$ cat config.mk
export PLATFORM = asap7
export DESIGN_NAME = host_if_arbiter
export DESIGN_NICKNAME = d
export VERILOG_FILES = /design/src/rtl/host_if_pkg.sv /design/src/rtl/host_if_id_fifo.sv /design/src/rtl/host_if_arbiter.sv
export SDC_FILE = /design/constraint.sdc
export NUM_CORES = 1
export LEC_CHECK = 0
export ABC_AREA = 1
export BUFFER_PORTS_ARGS = -buffer_cell BUFx2_ASAP7_75t_R
export CORE_ASPECT_RATIO = 0.8
export CORE_MARGIN = 1.2
export CORE_UTILIZATION = 50
export CORNER = WC
export CTS_CLUSTER_SIZE = 10
export DETAILED_ROUTE_END_ITERATION = 12
export GPL_TIMING_DRIVEN = 1
export PLACE_DENSITY_LB_ADDON = 0.12
export SYNTH_ARGS = -nofsm -noshare
export SYNTH_HDL_FRONTEND = slang
export SYNTH_SLANG_ARGS = --single-unit
export TNS_END_PERCENT = 10
$ cat constraint.sdc
# times in ps, capacitances in fF
create_clock -name chip_clk -period 516 [get_ports chip_clk]
set_clock_uncertainty 20 [all_clocks]
set_input_delay 25.8 -clock chip_clk [delete_from_list [all_inputs] [get_ports chip_clk]]
set_output_delay 25.8 -clock chip_clk [all_outputs]
set_load 5 [all_outputs]
$ cat src/rtl/host_if_pkg.sv
// Shared types and constants for the N-port host-interface arbiter.
// Supplies default bus widths when the array-level width macros are not defined.
`ifndef INTERFACE_DATA_WIDTH
`define INTERFACE_DATA_WIDTH 16
`endif
`ifndef INTERFACE_ADDR_WIDTH
`define INTERFACE_ADDR_WIDTH 16
`endif

package host_if_pkg;

   typedef enum logic {
      ARB_FIXED = 1'b0,
      ARB_RR    = 1'b1
   } arb_mode_e;

   localparam int MAX_PORTS = 8;

   function automatic int id_width(input int n);
      return (n > 1) ? $clog2(n) : 1;
   endfunction

   // Sized for the largest supported port count so every configuration shares one ID type.
   localparam int PORT_ID_W = id_width(MAX_PORTS);
   typedef logic [PORT_ID_W-1:0] port_id_t;

   localparam logic [63:0] TIMEOUT_RDATA = '1;

endpackage

$ cat src/rtl/host_if_id_fifo.sv
// In-order FIFO of requester port IDs for outstanding reads.
// DEPTH must be a power of two, at least 2; push and pop may occur in the same cycle.
module host_if_id_fifo
   import host_if_pkg::*;
#(
   parameter int DEPTH = 4
) (
   input  logic     chip_clk,
   input  logic     asyn_rst_n,
   input  logic     push,
   input  port_id_t push_id,
   input  logic     pop,
   output port_id_t head_id,
   output logic     full,
   output logic     empty
);

   localparam int PW = (DEPTH > 1) ? $clog2(DEPTH) : 1;

   port_id_t      mem [DEPTH];
   logic [PW-1:0] wr_ptr;
   logic [PW-1:0] rd_ptr;
   logic [PW:0]   count;
   logic          do_push;
   logic          do_pop;

   assign do_push = push & ~full;
   assign do_pop  = pop & ~empty;
   assign full    = (count == (PW+1)'(DEPTH));
   assign empty   = (count == '0);
   assign head_id = mem[rd_ptr];

   always_ff @(posedge chip_clk) begin
      if (do_push) begin
         mem[wr_ptr] <= push_id;
      end
   end

   always_ff @(posedge chip_clk or negedge asyn_rst_n) begin
      if (!asyn_rst_n) begin
         wr_ptr <= '0;
         rd_ptr <= '0;
         count  <= '0;
      end else begin
         if (do_push) wr_ptr <= wr_ptr + 1'b1;
         if (do_pop)  rd_ptr <= rd_ptr + 1'b1;
         case ({do_push, do_pop})
            2'b10:   count <= count + 1'b1;
            2'b01:   count <= count - 1'b1;
            default: count <= count;
         endcase
      end
   end

endmodule

$ cat src/rtl/host_if_arbiter.sv
// N-port host-interface arbiter: fixed/round-robin grant, registered bus issue, ID-routed read responses.
// Optional read timeout enabled by defining HOST_IF_ARB_RD_TIMEOUT_EN.
module host_if_arbiter
   import host_if_pkg::*;
#(
   parameter int NUM_PORTS   = 2,
   parameter int DW          = `INTERFACE_DATA_WIDTH,
   parameter int AW          = `INTERFACE_ADDR_WIDTH,
   parameter int ARB_MODE    = 0,
   parameter int RD_OT_DEPTH = 4,
   parameter int RD_TIMEOUT  = 255
) (
   input  logic                           chip_clk,
   input  logic                           asyn_rst_n,
   input  logic [NUM_PORTS-1:0]           port_req_valid,
   output logic [NUM_PORTS-1:0]           port_req_ready,
   input  logic [NUM_PORTS-1:0]           port_req_wen,
   input  logic [NUM_PORTS-1:0][AW-1:0]   port_req_addr,
   input  logic [NUM_PORTS-1:0][DW-1:0]   port_req_wdata,
   output logic [NUM_PORTS-1:0]           port_rsp_valid,
   output logic [DW-1:0]                  port_rsp_rdata,
   output logic [AW-1:0]                  interface_addr,
   output logic                           interface_wen,
   output logic [DW-1:0]                  interface_wdata,
   output logic                           interface_ren,
   input  logic [DW-1:0]                  interface_rdata,
   input  logic                           interface_rvalid,
   output logic                           rd_err
);

   localparam bit RR_MODE = (ARB_MODE == int'(ARB_RR));

   logic [NUM_PORTS-1:0] eligible;
   logic [NUM_PORTS-1:0] rsp_valid_d;
   logic                 gnt_valid;
   port_id_t             gnt_idx;
   port_id_t             ptr_q;
   port_id_t             head_id;
   logic                 fifo_full;
   logic                 fifo_empty;
   logic                 sel_wen;
   logic [AW-1:0]        sel_addr;
   logic [DW-1:0]        sel_wdata;
   logic                 real_pop;
   logic                 timeout_take;
   logic                 pop_any;
   logic                 spurious;

   // Occupancy is the registered count, so a read is never accepted into a full FIFO.
   assign eligible = port_req_valid & (port_req_wen | {NUM_PORTS{~fifo_full}});

   // Round-robin searches ptr..N-1 first, then wraps to 0..ptr-1.
   always_comb begin
      gnt_valid      = 1'b0;
      gnt_idx        = '0;
      port_req_ready = '0;
      for (int i = 0; i < NUM_PORTS; i++) begin
         if (!gnt_valid && eligible[i] && (!RR_MODE || i >= int'(ptr_q))) begin
            gnt_valid         = 1'b1;
            gnt_idx           = port_id_t'(i);
            port_req_ready[i] = 1'b1;
         end
      end
      for (int i = 0; i < NUM_PORTS; i++) begin
         if (RR_MODE && !gnt_valid && eligible[i]) begin
            gnt_valid         = 1'b1;
            gnt_idx           = port_id_t'(i);
            port_req_ready[i] = 1'b1;
         end
      end
   end

   always_comb begin
      sel_wen   = 1'b0;
      sel_addr  = '0;
      sel_wdata = '0;
      for (int i = 0; i < NUM_PORTS; i++) begin
         if (port_req_ready[i]) begin
            sel_wen   = port_req_wen[i];
            sel_addr  = port_req_addr[i];
            sel_wdata = port_req_wdata[i];
         end
      end
   end

   host_if_id_fifo #(
      .DEPTH (RD_OT_DEPTH)
   ) u_id_fifo (
      .chip_clk   (chip_clk),
      .asyn_rst_n (asyn_rst_n),
      .push       (gnt_valid & ~sel_wen),
      .push_id    (gnt_idx),
      .pop        (pop_any),
      .head_id    (head_id),
      .full       (fifo_full),
      .empty      (fifo_empty)
   );

   assign real_pop = interface_rvalid & ~fifo_empty;
   assign spurious = interface_rvalid & fifo_empty;
   assign pop_any  = real_pop | timeout_take;

`ifdef HOST_IF_ARB_RD_TIMEOUT_EN
   localparam int TW = $clog2(RD_TIMEOUT + 1);
   logic [TW-1:0] to_cnt_q;

   // A real rvalid in the expiry cycle takes precedence over the synthesised response.
   assign timeout_take = ~fifo_empty & ~interface_rvalid & (to_cnt_q == TW'(RD_TIMEOUT - 1));

   always_ff @(posedge chip_clk or negedge asyn_rst_n) begin
      if (!asyn_rst_n) begin
         to_cnt_q <= '0;
      end else if (pop_any || fifo_empty) begin
         to_cnt_q <= '0;
      end else begin
         to_cnt_q <= to_cnt_q + 1'b1;
      end
   end
`else
   assign timeout_take = 1'b0;
`endif

   always_comb begin
      rsp_valid_d = '0;
      for (int i = 0; i < NUM_PORTS; i++) begin
         rsp_valid_d[i] = pop_any && (head_id == port_id_t'(i));
      end
   end

   always_ff @(posedge chip_clk or negedge asyn_rst_n) begin
      if (!asyn_rst_n) begin
         ptr_q           <= '0;
         interface_addr  <= '0;
         interface_wdata <= '0;
         interface_wen   <= 1'b0;
         interface_ren   <= 1'b0;
         port_rsp_valid  <= '0;
         port_rsp_rdata  <= '0;
         rd_err          <= 1'b0;
      end else begin
         interface_wen  <= gnt_valid & sel_wen;
         interface_ren  <= gnt_valid & ~sel_wen;
         port_rsp_valid <= rsp_valid_d;
         if (gnt_valid) begin
            interface_addr  <= sel_addr;
            interface_wdata <= sel_wdata;
            ptr_q           <= (gnt_idx == port_id_t'(NUM_PORTS - 1)) ? '0 : gnt_idx + 1'b1;
         end
         if (real_pop) begin
            port_rsp_rdata <= interface_rdata;
         end else if (timeout_take) begin
            port_rsp_rdata <= TIMEOUT_RDATA[DW-1:0];
         end
         if (spurious || timeout_take) begin
            rd_err <= 1'b1;
         end
      end
   end

endmodule

==> results of run 1 <==
## per-stage QoR
stage / utilization (%) / cell area [µm²] / instances / hold WS [ps] / TNS [ps]
finish: 87.96 / 74.64 / 761 / 7.323 / 0
global route: 87.96 / 74.64 / 761 / 2.045 / -1.025
CTS: 81.27 / 68.96 / 685 / -49.16 / 0
detailed placement: 69.18 / 58.70 / 552 / 47.01 / 0
global placement: 69.18 / 58.70 / 552 / 46.73 / 0
floorplan: - / 47.25 / 358 / -22.45 / 0
## worst register-to-register path, stage by stage (launching register included)
cell and delay [ps]:
DFFASRHQNx1 118, INVx1 41, NAND3x1 31, OAI21x1 27, NOR2x1 33, BUFx2 41
AOI21x1 30, NAND2x1 28, XOR2x2 51, XOR2x2 50
## how the worst min path moves through the flow
stage,start,end,slack (ps),depth (start not counted)
finish,port_req_valid[0],interface_wen,7,6
global route,port_req_wen[0],interface_wen,2,5
CTS,interface_rdata[13],port_rsp_rdata[13],-49,3
detailed placement,port_req_addr[24],interface_addr[8],47,2
global placement,port_req_wdata[28],interface_wdata[12],47,2
floorplan,asyn_rst_n,interface_addr[0],-22,0
## per-layer routing
metal	wire length [µm]	track usage (%)
M2	402	22.23
M3	712	20.65
M4	199	4.495
M5	94	4.599
M6	0	0
M7	0	0
## cell usage after synthesis, drive strengths merged
cell and n:
INV 66, DFFASRHQN 60, AND2 34, AO221 31, AO21 22, AND3 20
BUF 15, NAND2 11, OAI21 10, NOR2 8, XOR2 6, AOI21 5
DFFHQN 4, NAND3 3, AND4 1, AO22 1, AOI22 1, TIEHI 1
## state kept, by name (all words and copies together), names as in the netlist
signal,cells
interface_addr,16
interface_ren,1
interface_wdata,16
interface_wen,1
port_rsp_rdata,16
port_rsp_valid,2
rd_err,1
u_id_fifo.count,3
u_id_fifo.mem,4
u_id_fifo.rd_ptr,2
u_id_fifo.wr_ptr,2
## cell families (layout without fill, tap and decap cells)
logic type	after synthesis	count (layout)	share of synthesized area, %
flops	64	64	53.52
compound gates	70	70	18.96
simple gates	77	77	16.12
other cells	1	60	0.09791
xor+xnor	6	6	2.154
buf+inv	81	424	9.138
## final cells by class
class                           count  area, µm²
Clock buffer                       15      1.487
Clock inverter                      1    0.07290
Fill cell                         291      10.22
Inverter                           66      2.887
Multi-Input combinational cell    153      16.64
Sequential cell                    64      23.91
Tap cell                           60      1.750
Tie cell                           60      2.624
Timing Repair Buffer              342      25.27
## cell usage in the layout (no fill, tap or decap), types with 2 or more instances in the layout
cell type	instances
AND2x2	34
AND3x1	20
AO21x1	22
AO221x1	31
AOI21x1	5
BUFx10	4
BUFx2	348
BUFx3	2
DFFASRHQNx1	60
DFFHQNx1	4
INVx1	66
NAND2x1	9
NAND2x2	2
NAND3x1	3
NOR2x1	6
NOR2x2	2
OAI21x1	10
TIEHIx1	60
XOR2x2	6
## timing repair
| action | in CTS | in global routing |
|---|---|---|
| cloned | 0 | 1 |
| endpoints found under the setup margin | 2 | 2 |
| hold buffers | 116 | 73 |
| setup buffers | 1 | 2 |
| pin swaps | 0 | 2 |
| endpoints found under the hold margin | 106 | 50 |
## power by group through the flow
stage | sequential (mW) | combinational (mW) | clock, mW
4_1_cts | 0.175 | 0.252 | 0.0767
6_report | 0.176 | 0.269 | 0.0763
2_1_floorplan | 0.179 | 0.171 | 0
3_5_place_dp | 0.179 | 0.227 | 0
3_3_place_gp | 0.179 | 0.225 | 0
5_1_grt | 0.178 | 0.280 | 0.0803
==> impl_metrics.env, run 1 <==
export IMPL_grt_ovfl_total=0
export IMPL_reg2regPathDepth=9
export IMPL_syn_avg_cell_area_um2=0.1494
export IMPL_startpoint="u_id_fifo.count[2]"
export IMPL_clockBufferDepth=2
export IMPL_netlist_cell_type_count=22
export IMPL_drv_slew=0
export IMPL_diodes=0
export IMPL_drtIter0Drc=120
export IMPL_cp_max_fo=3
export IMPL_p_comb_share_pct=51.6
export IMPL_grt_max_degree=54
export IMPL_grt_pass1_wl_um=1920
export IMPL_power_uw=521.7
export IMPL_critical_path_class="reg2reg"
export IMPL_setup_viol=0
export IMPL_reg2reg_setup_slack_ps=14
export IMPL_fin_crit_ps=501.7
export IMPL_nets=783
export IMPL_p_int_uw=313.9
export IMPL_seqPwrFrac_pct=33.8
export IMPL_crit_top_cell="XOR2x2"
export IMPL_slew_headroom_pct=49.65
export IMPL_vias=4682
export IMPL_ys_warnings_count=1
export IMPL_die_x_um=12.97
export IMPL_yosysSeqAreaShare_pct=53.52
export IMPL_pin_count=142
export IMPL_worst_slew_pin_slew_ps=161.1
export IMPL_start_kind="flip-flop"
export IMPL_wl_um=1409
export IMPL_max_freq_mhz=1993
export IMPL_cts_buffers=9
export IMPL_initial_utilization_pct=52.65
export IMPL_power_switching_uw=207.1
export IMPL_netlist_top_cells_area="DFFASRHQNx1 51%, AO221x1 10%, AND2x2 6.7%"
export IMPL_r2r_start="u_id_fifo.count[2]"
export IMPL_yosysTopAreaCell="DFFASRHQNx1"
export IMPL_cp_required_ps=557
export IMPL_ir_drop_mv=3.231
export IMPL_endpoint="u_id_fifo.count[0]"
export IMPL_hpwl_um=772.6
export IMPL_globalplace_congestion=0.5945
export IMPL_via_per_inst=6.152
export IMPL_netlist_instances=299
export IMPL_rr_endpoint="u_id_fifo.count[0]"
export IMPL_clk_pin_slew_worst_paths_ps=49
export IMPL_crit_path_cell_trace="INVx1 -> NAND3x1 -> OAI21x1 -> NOR2x1 -> BUFx2 -> AOI21x1 -> NAND2x1 -> XOR2x2 -> XOR2x2"
export IMPL_synth_top_area_share_pct=50.91
export IMPL_crit_path_max_incr_delay_ps=118
export IMPL_fin_ws_ps=14.27
export IMPL_cp_data_arrival_time_ps=543
export IMPL_max_cap_violations=0
export IMPL_critPathSlowestCell="DFFASRHQNx1"
export IMPL_min_period_over_period_pct=97.24
export IMPL_dpl_worst_slack_ps=57.31
export IMPL_first_pass_iters=4
export IMPL_dieArea_um2=140.8
export IMPL_path_delay_family="flip-flops"
export IMPL_detail_route_antenna_nets=0
export IMPL_pwr_share_clk_pct=14.6
export IMPL_cts_tree="built"
export IMPL_area_growth_pct=67.07
export IMPL_port_buffers=141
export IMPL_p_sw_share_pct=39.69
export IMPL_syn_area_um2=44.67
export IMPL_num_rows=30
export IMPL_final_hold_viol_count=0
export IMPL_cp_end_kind="flip-flop"
export IMPL_status="completed"
export IMPL_drt_wirelength_per_cell_um=1.852
export IMPL_crit_buf_inv=2
export IMPL_clock_latency_ps=94
export IMPL_clock_sinks=64
export IMPL_htreeDepth=3
export IMPL_p_leak_nw=727.7
export IMPL_root_buffer="BUFx2"
export IMPL_hold_path_class="in2reg"
export IMPL_drcViolationCount=0
export IMPL_grt_pass1_vias=4050
export IMPL_power_density_nw_per_um2=6990
export IMPL_grt_usage_pct=10.57
export IMPL_post_route_cells_drive_above_1_share_pct=57.35
export IMPL_cp_depth=9
export IMPL_core_area_um2=84.86
export IMPL_die_h_um=10.85
export IMPL_ys_seq_elements=64
No activity file was read; power rests on OpenSTA's default activity.
==> run 2: changes to the inputs <==
--- a/config.mk
+++ b/config.mk
@@ -14,7 +14,8 @@
 export CTS_CLUSTER_SIZE = 10
 export DETAILED_ROUTE_END_ITERATION = 12
 export GPL_TIMING_DRIVEN = 1
-export PLACE_DENSITY_LB_ADDON = 0.12
+export PLACE_DENSITY = 0.92
+export REMOVE_ABC_BUFFERS = 1
 export SYNTH_ARGS = -nofsm -noshare
 export SYNTH_HDL_FRONTEND = slang
 export SYNTH_SLANG_ARGS = --single-unit
==> impl_metrics.env, run 2 (same netlist as run 1, synthesis figures left out) <==
export IMPL_clockBufferDepth=2
export IMPL_largestRegisters="interface_addr (16), interface_wdata (16), port_rsp_rdata (16)"
export IMPL_slew_headroom_pct=56.85
export IMPL_vias=5286
export IMPL_clock_latency_ps=98
export IMPL_pin_count=142
export IMPL_final_hold_viol_count=0
export IMPL_status="finished, violations left"
export IMPL_detail_route_antenna_nets=0
export IMPL_htreeDepth=3
export IMPL_first_pass_iters=4
export IMPL_port_buffers=141
export IMPL_core_area_um2=84.86
export IMPL_cts_buffers=9
export IMPL_worst_slew_pin_slew_ps=138.1
export IMPL_p_leak_nw=737.7
export IMPL_drcViolationCount=0
export IMPL_cp_data_arrival_time_ps=599
export IMPL_fin_ws_ps=-23.22
export IMPL_grt_pass1_vias=4508
export IMPL_via_per_inst=6.901
export IMPL_grt_ovfl_total=0
export IMPL_start_kind="flip-flop"
export IMPL_root_buffer="BUFx2"
export IMPL_wl_um=1941
export IMPL_num_rows=30
export IMPL_area_growth_pct=68.15
export IMPL_clock_sinks=64
export IMPL_final_cell_mix="347 x BUFx2, 66 x INVx1, 60 x DFFASRHQNx1, 60 x TIEHIx1, 34 x AND2x2"
export IMPL_cp_end_kind="flip-flop"
export IMPL_grt_pass1_wl_um=2208
export IMPL_die_h_um=10.85
export IMPL_wl_m4_um=282
export IMPL_power_density_nw_per_um2=7294
export IMPL_globalplace_congestion=0.5416
export IMPL_highest_layer="M5"
export IMPL_max_cap_violations=0
export IMPL_critical_path_class="reg2reg"
export IMPL_ir_drop_mv=3.787
export IMPL_max_freq_mhz=1855
export IMPL_power_uw=547.9
export IMPL_hold_ws_ps=3.771
export IMPL_clk_pin_slew_worst_paths_ps=60
export IMPL_rsz0062_at_grt="true"
export IMPL_die_x_um=12.97
export IMPL_fin_setup_tns_ps=-87.72
export IMPL_dieArea_um2=140.8
export IMPL_grt_usage_pct=12.30
export IMPL_nets=788
export IMPL_min_period_over_period_pct=104.5
export IMPL_violations="negative setup slack"
export IMPL_setup_viol=8
export IMPL_reg2reg_setup_slack_ps=-23
export IMPL_initial_utilization_pct=52.65
export IMPL_hold_path_class="in2reg"
export IMPL_cp_max_fo=4
export IMPL_wl_m3_um=1039
export IMPL_post_route_cells_drive_above_1_share_pct=57.79
export IMPL_drv_slew=0
export IMPL_fin_crit_ps=539.2
export IMPL_hpwl_um=821
export IMPL_cp_required_ps=575
export IMPL_diodes=0
export IMPL_drt_wirelength_per_cell_um=2.534
export IMPL_layout_commonest_cell="BUFx2"
export IMPL_drtIter0Drc=157
export IMPL_drt_m2_wl_um=452
export IMPL_cts_tree="built"
export IMPL_grt_max_degree=61
-- run 2: cell count changes in the layout (fill, tap and decap cells not counted), sizes merged --
| cell | change |
|---|---|
| BUF | +2 |
| INV | +3 |
-- run 2: layout make-up --
class / instances / area [µm²]
Tie cell: 60 / 2.624
Timing Repair Buffer: 347 / 25.73
Fill cell: 216 / 9.739
Tap cell: 60 / 1.750
Multi-Input combinational cell: 153 / 16.69
Clock inverter: 4 / 0.3062
Inverter: 66 / 2.887
Clock buffer: 12 / 1.210
Sequential cell: 64 / 23.91
-- run 2: stage by stage --
stage / utilization [%] / area (µm²) / std cells / worst slack [ps]
after floorplan: - / 46.06 / 343 / -333.7
after CTS: 81.19 / 68.89 / 686 / -20.53
after global placement: 69.07 / 58.61 / 551 / 25.62
after detailed placement: 69.07 / 58.61 / 551 / 6.863
after global routing: 88.52 / 75.12 / 766 / -20.86
final: 88.52 / 75.12 / 766 / -23.22
-- run 2: what timing repair did --
item                                   in CTS  in global routing
gates cloned                                0                  1
setup endpoints to repair                   3                  3
setup buffers                               2                  9
gates resized for setup                     5                  9
hold buffers                              117                 70
pin swaps                                   0                  4
endpoints found under the hold margin     113                104
-- run 2: critical path: stages (launching register included) --
cell and delay (ps):
DFFASRHQNx1 125, NAND2x2 36, NOR2x2 25, OAI21x1 51
NOR2x1 49, BUFx3 40, AOI21x1 34, NAND2x1 31
XOR2x2 55, XOR2x2 52
-- run 2: final timing paths --
path / start / endpoint / depth (start not counted)
max in group asynchronous: asyn_rst_n / interface_addr[1] / 6
min in group asynchronous: asyn_rst_n / interface_addr[15] / 6
setup / recovery: u_id_fifo.count[0] / u_id_fifo.count[0] / 9
hold reg to reg: u_id_fifo.mem[1] / u_id_fifo.mem[1] / 1
hold / removal: port_req_wen[0] / interface_wen / 5
setup reg to reg: u_id_fifo.count[0] / u_id_fifo.count[0] / 9
-- run 2: where the power goes --
part | switching [mW] | internal (mW) | leakage, nW
Clock | 0.0455 | 0.0331 | 23.9
Combinational | 0.166 | 0.122 | 559
Sequential | 0.0219 | 0.159 | 155
-- run 2: metal layers --
| metal | global-route usage [%] | vias up |
|---|---|---|
| M1 | - | 1721 |
| M2 | 21.66 | 2667 |
| M3 | 27.04 | 744 |
| M4 | 4.154 | 154 |
| M5 | 6.941 | 0 |
| M6 | 0 | 0 |
| M7 | 0 | - |
==> run 3: changes to the inputs <==
--- a/config.mk
+++ b/config.mk
@@ -15,7 +15,6 @@
 export DETAILED_ROUTE_END_ITERATION = 12
 export GPL_TIMING_DRIVEN = 1
 export PLACE_DENSITY = 0.92
-export REMOVE_ABC_BUFFERS = 1
 export SYNTH_ARGS = -nofsm -noshare
 export SYNTH_HDL_FRONTEND = slang
 export SYNTH_SLANG_ARGS = --single-unit
==> impl_metrics.env, run 3 (same netlist as run 1, synthesis figures left out) <==
export IMPL_fin_crit_ps=517.6
export IMPL_wl_um=1787
export IMPL_cp_data_arrival_time_ps=472
export IMPL_grt_max_degree=51
export IMPL_grt_pass1_wl_um=2206
export IMPL_pwr_share_clk_pct=14.5
export IMPL_p_comb_share_pct=52.4
export IMPL_cts_tree="built"
export IMPL_dp_cells=552
export IMPL_r2r_start="u_id_fifo.count[1]"
export IMPL_grt_ovfl_total=0
export IMPL_layout_commonest_cell="BUFx2"
export IMPL_nets=784
export IMPL_rsz0062_at_grt="true"
export IMPL_slew_headroom_pct=65.45
export IMPL_die_h_um=10.85
export IMPL_dieArea_um2=140.8
export IMPL_critPathSlowestCell="DFFASRHQNx1"
export IMPL_dpl_cell_area_um2=58.70
export IMPL_final_cell_mix="343 x BUFx2, 66 x INVx1, 60 x DFFASRHQNx1, 60 x TIEHIx1, 34 x AND2x2"
export IMPL_drt_m2_wl_um=434
export IMPL_rr_endpoint="u_id_fifo.count[0]"
export IMPL_cp_required_ps=470
export IMPL_reg2regPathDepth=9
export IMPL_clockBufferDepth=2
export IMPL_post_route_cells_drive_above_1_share_pct=57.41
export IMPL_first_pass_iters=4
export IMPL_worst_slew_pin_slew_ps=110.6
export IMPL_utilization_pct=88.02
export IMPL_power_switching_uw=229.8
export IMPL_fin_setup_tns_ps=-1.708
export IMPL_num_rows=30
export IMPL_highest_layer="M6"
export IMPL_startpoint="u_id_fifo.count[0]"
export IMPL_grt_pass1_vias=4390
export IMPL_cp_end_kind="output pin"
export IMPL_cts_buffers=9
export IMPL_pin_count=142
export IMPL_min_period_over_period_pct=100.3
export IMPL_stdcell_area_um2=74.69
export IMPL_seqPwrFrac_pct=33.1
export IMPL_power_uw=539.5
export IMPL_status="finished, violations left"
export IMPL_core_area_um2=84.86
export IMPL_die_x_um=12.97
export IMPL_critical_path_class="reg2out"
export IMPL_p_sw_share_pct=42.60
export IMPL_diodes=0
export IMPL_reg2reg_setup_slack_ps=-0.09
export IMPL_p_leak_nw=729.2
export IMPL_initial_utilization_pct=52.65
export IMPL_dpl_worst_slack_ps=59.25
export IMPL_vias=4982
export IMPL_htreeDepth=3
export IMPL_max_cap_violations=0
export IMPL_max_freq_mhz=1932
export IMPL_violations="negative setup slack"
export IMPL_drt_wirelength_per_cell_um=2.345
export IMPL_setup_viol=2
export IMPL_p_int_uw=308.9
export IMPL_final_hold_viol_count=0
export IMPL_area_growth_pct=67.20
export IMPL_start_kind="flip-flop"
export IMPL_power_density_nw_per_um2=7222
export IMPL_fin_cells=762
export IMPL_clock_sinks=64
export IMPL_wl_m3_um=939
export IMPL_wl_m4_um=253
export IMPL_ir_drop_mv=4.831
export IMPL_grt_usage_pct=12.48
export IMPL_hold_ws_ps=8.402
export IMPL_drv_slew=0
export IMPL_drtIter0Drc=129
export IMPL_cp_max_fo=33
export IMPL_path_delay_family="buffers and inverters"
export IMPL_cp_depth=5
export IMPL_clk_pin_slew_worst_paths_ps=61
export IMPL_detail_route_antenna_nets=0
export IMPL_fin_ws_ps=-1.617
export IMPL_root_buffer="BUFx2"
export IMPL_endpoint="port_req_ready[0]"
export IMPL_hold_path_class="in2reg"
export IMPL_crit_path_cell_trace="NAND2x2 -> NOR2x1 -> OAI21x1 -> BUFx4 -> BUFx2"
export IMPL_largestRegisters="interface_addr (16), interface_wdata (16), port_rsp_rdata (16)"
export IMPL_port_buffers=141
export IMPL_crit_path_max_incr_delay_ps=118
export IMPL_crit_buf_inv=2
export IMPL_hpwl_um=800.5
export IMPL_via_per_inst=6.538
export IMPL_globalplace_congestion=0.5591
export IMPL_drcViolationCount=0
export IMPL_clock_latency_ps=101
## run 3: worst min-delay path by stage
stage / start / end / slack [ps] / depth (start not counted)
after floorplan: asyn_rst_n / interface_addr[0] / -22 / 0
after global routing: port_req_wdata[0] / interface_wdata[0] / 5 / 5
after CTS: interface_rdata[6] / port_rsp_rdata[6] / -49 / 3
after detailed placement: port_req_wdata[25] / interface_wdata[9] / 47 / 2
final: port_req_wdata[0] / interface_wdata[0] / 8 / 5
after global placement: port_req_addr[16] / interface_addr[0] / 47 / 2
## run 3: cell type report
class / count / area, µm²
timing repair buffer: 343 / 25.37
tap: 60 / 1.750
inverter: 66 / 2.887
sequential: 64 / 23.91
multi-input combinational: 153 / 16.64
clock buffer: 11 / 1.064
clock inverter: 5 / 0.4520
tie: 60 / 2.624
fill: 262 / 10.16
## run 3: repair_timing
| item | 4_1_cts | 5_1_grt |
|---|---|---|
| hold buffers | 116 | 72 |
| setup buffers | 0 | 5 |
| cloned | 0 | 1 |
| endpoints found under the hold margin | 103 | 48 |
| setup endpoints to repair | 2 | 2 |
| pin swaps | 0 | 2 |
## run 3: per-layer routing
layer | vias up | GRT usage [%]
M3 | 633 | 27.72
M6 | 0 | 0
M5 | 6 | 6.884
M7 | - | 0
M1 | 1713 | -
M4 | 150 | 4.751
M2 | 2480 | 21.29
## run 3: power groups by stage
stage	combinational [mW]	sequential, mW	clock [mW]
after CTS	0.251	0.176	0.0752
after global routing	0.290	0.180	0.0803
final	0.283	0.179	0.0781
after global placement	0.224	0.179	0
after floorplan	0.171	0.179	0
after detailed placement	0.227	0.180	0
## run 3: worst reg2reg max path, delay by kind of cell (launching register included)
family,cells,stage delay [ps]
flip-flops,1,120
AND/OR/NAND/NOR,3,110
buffers and inverters,2,87
XOR/XNOR,2,103
AO/OA/AOI/OAI,2,50
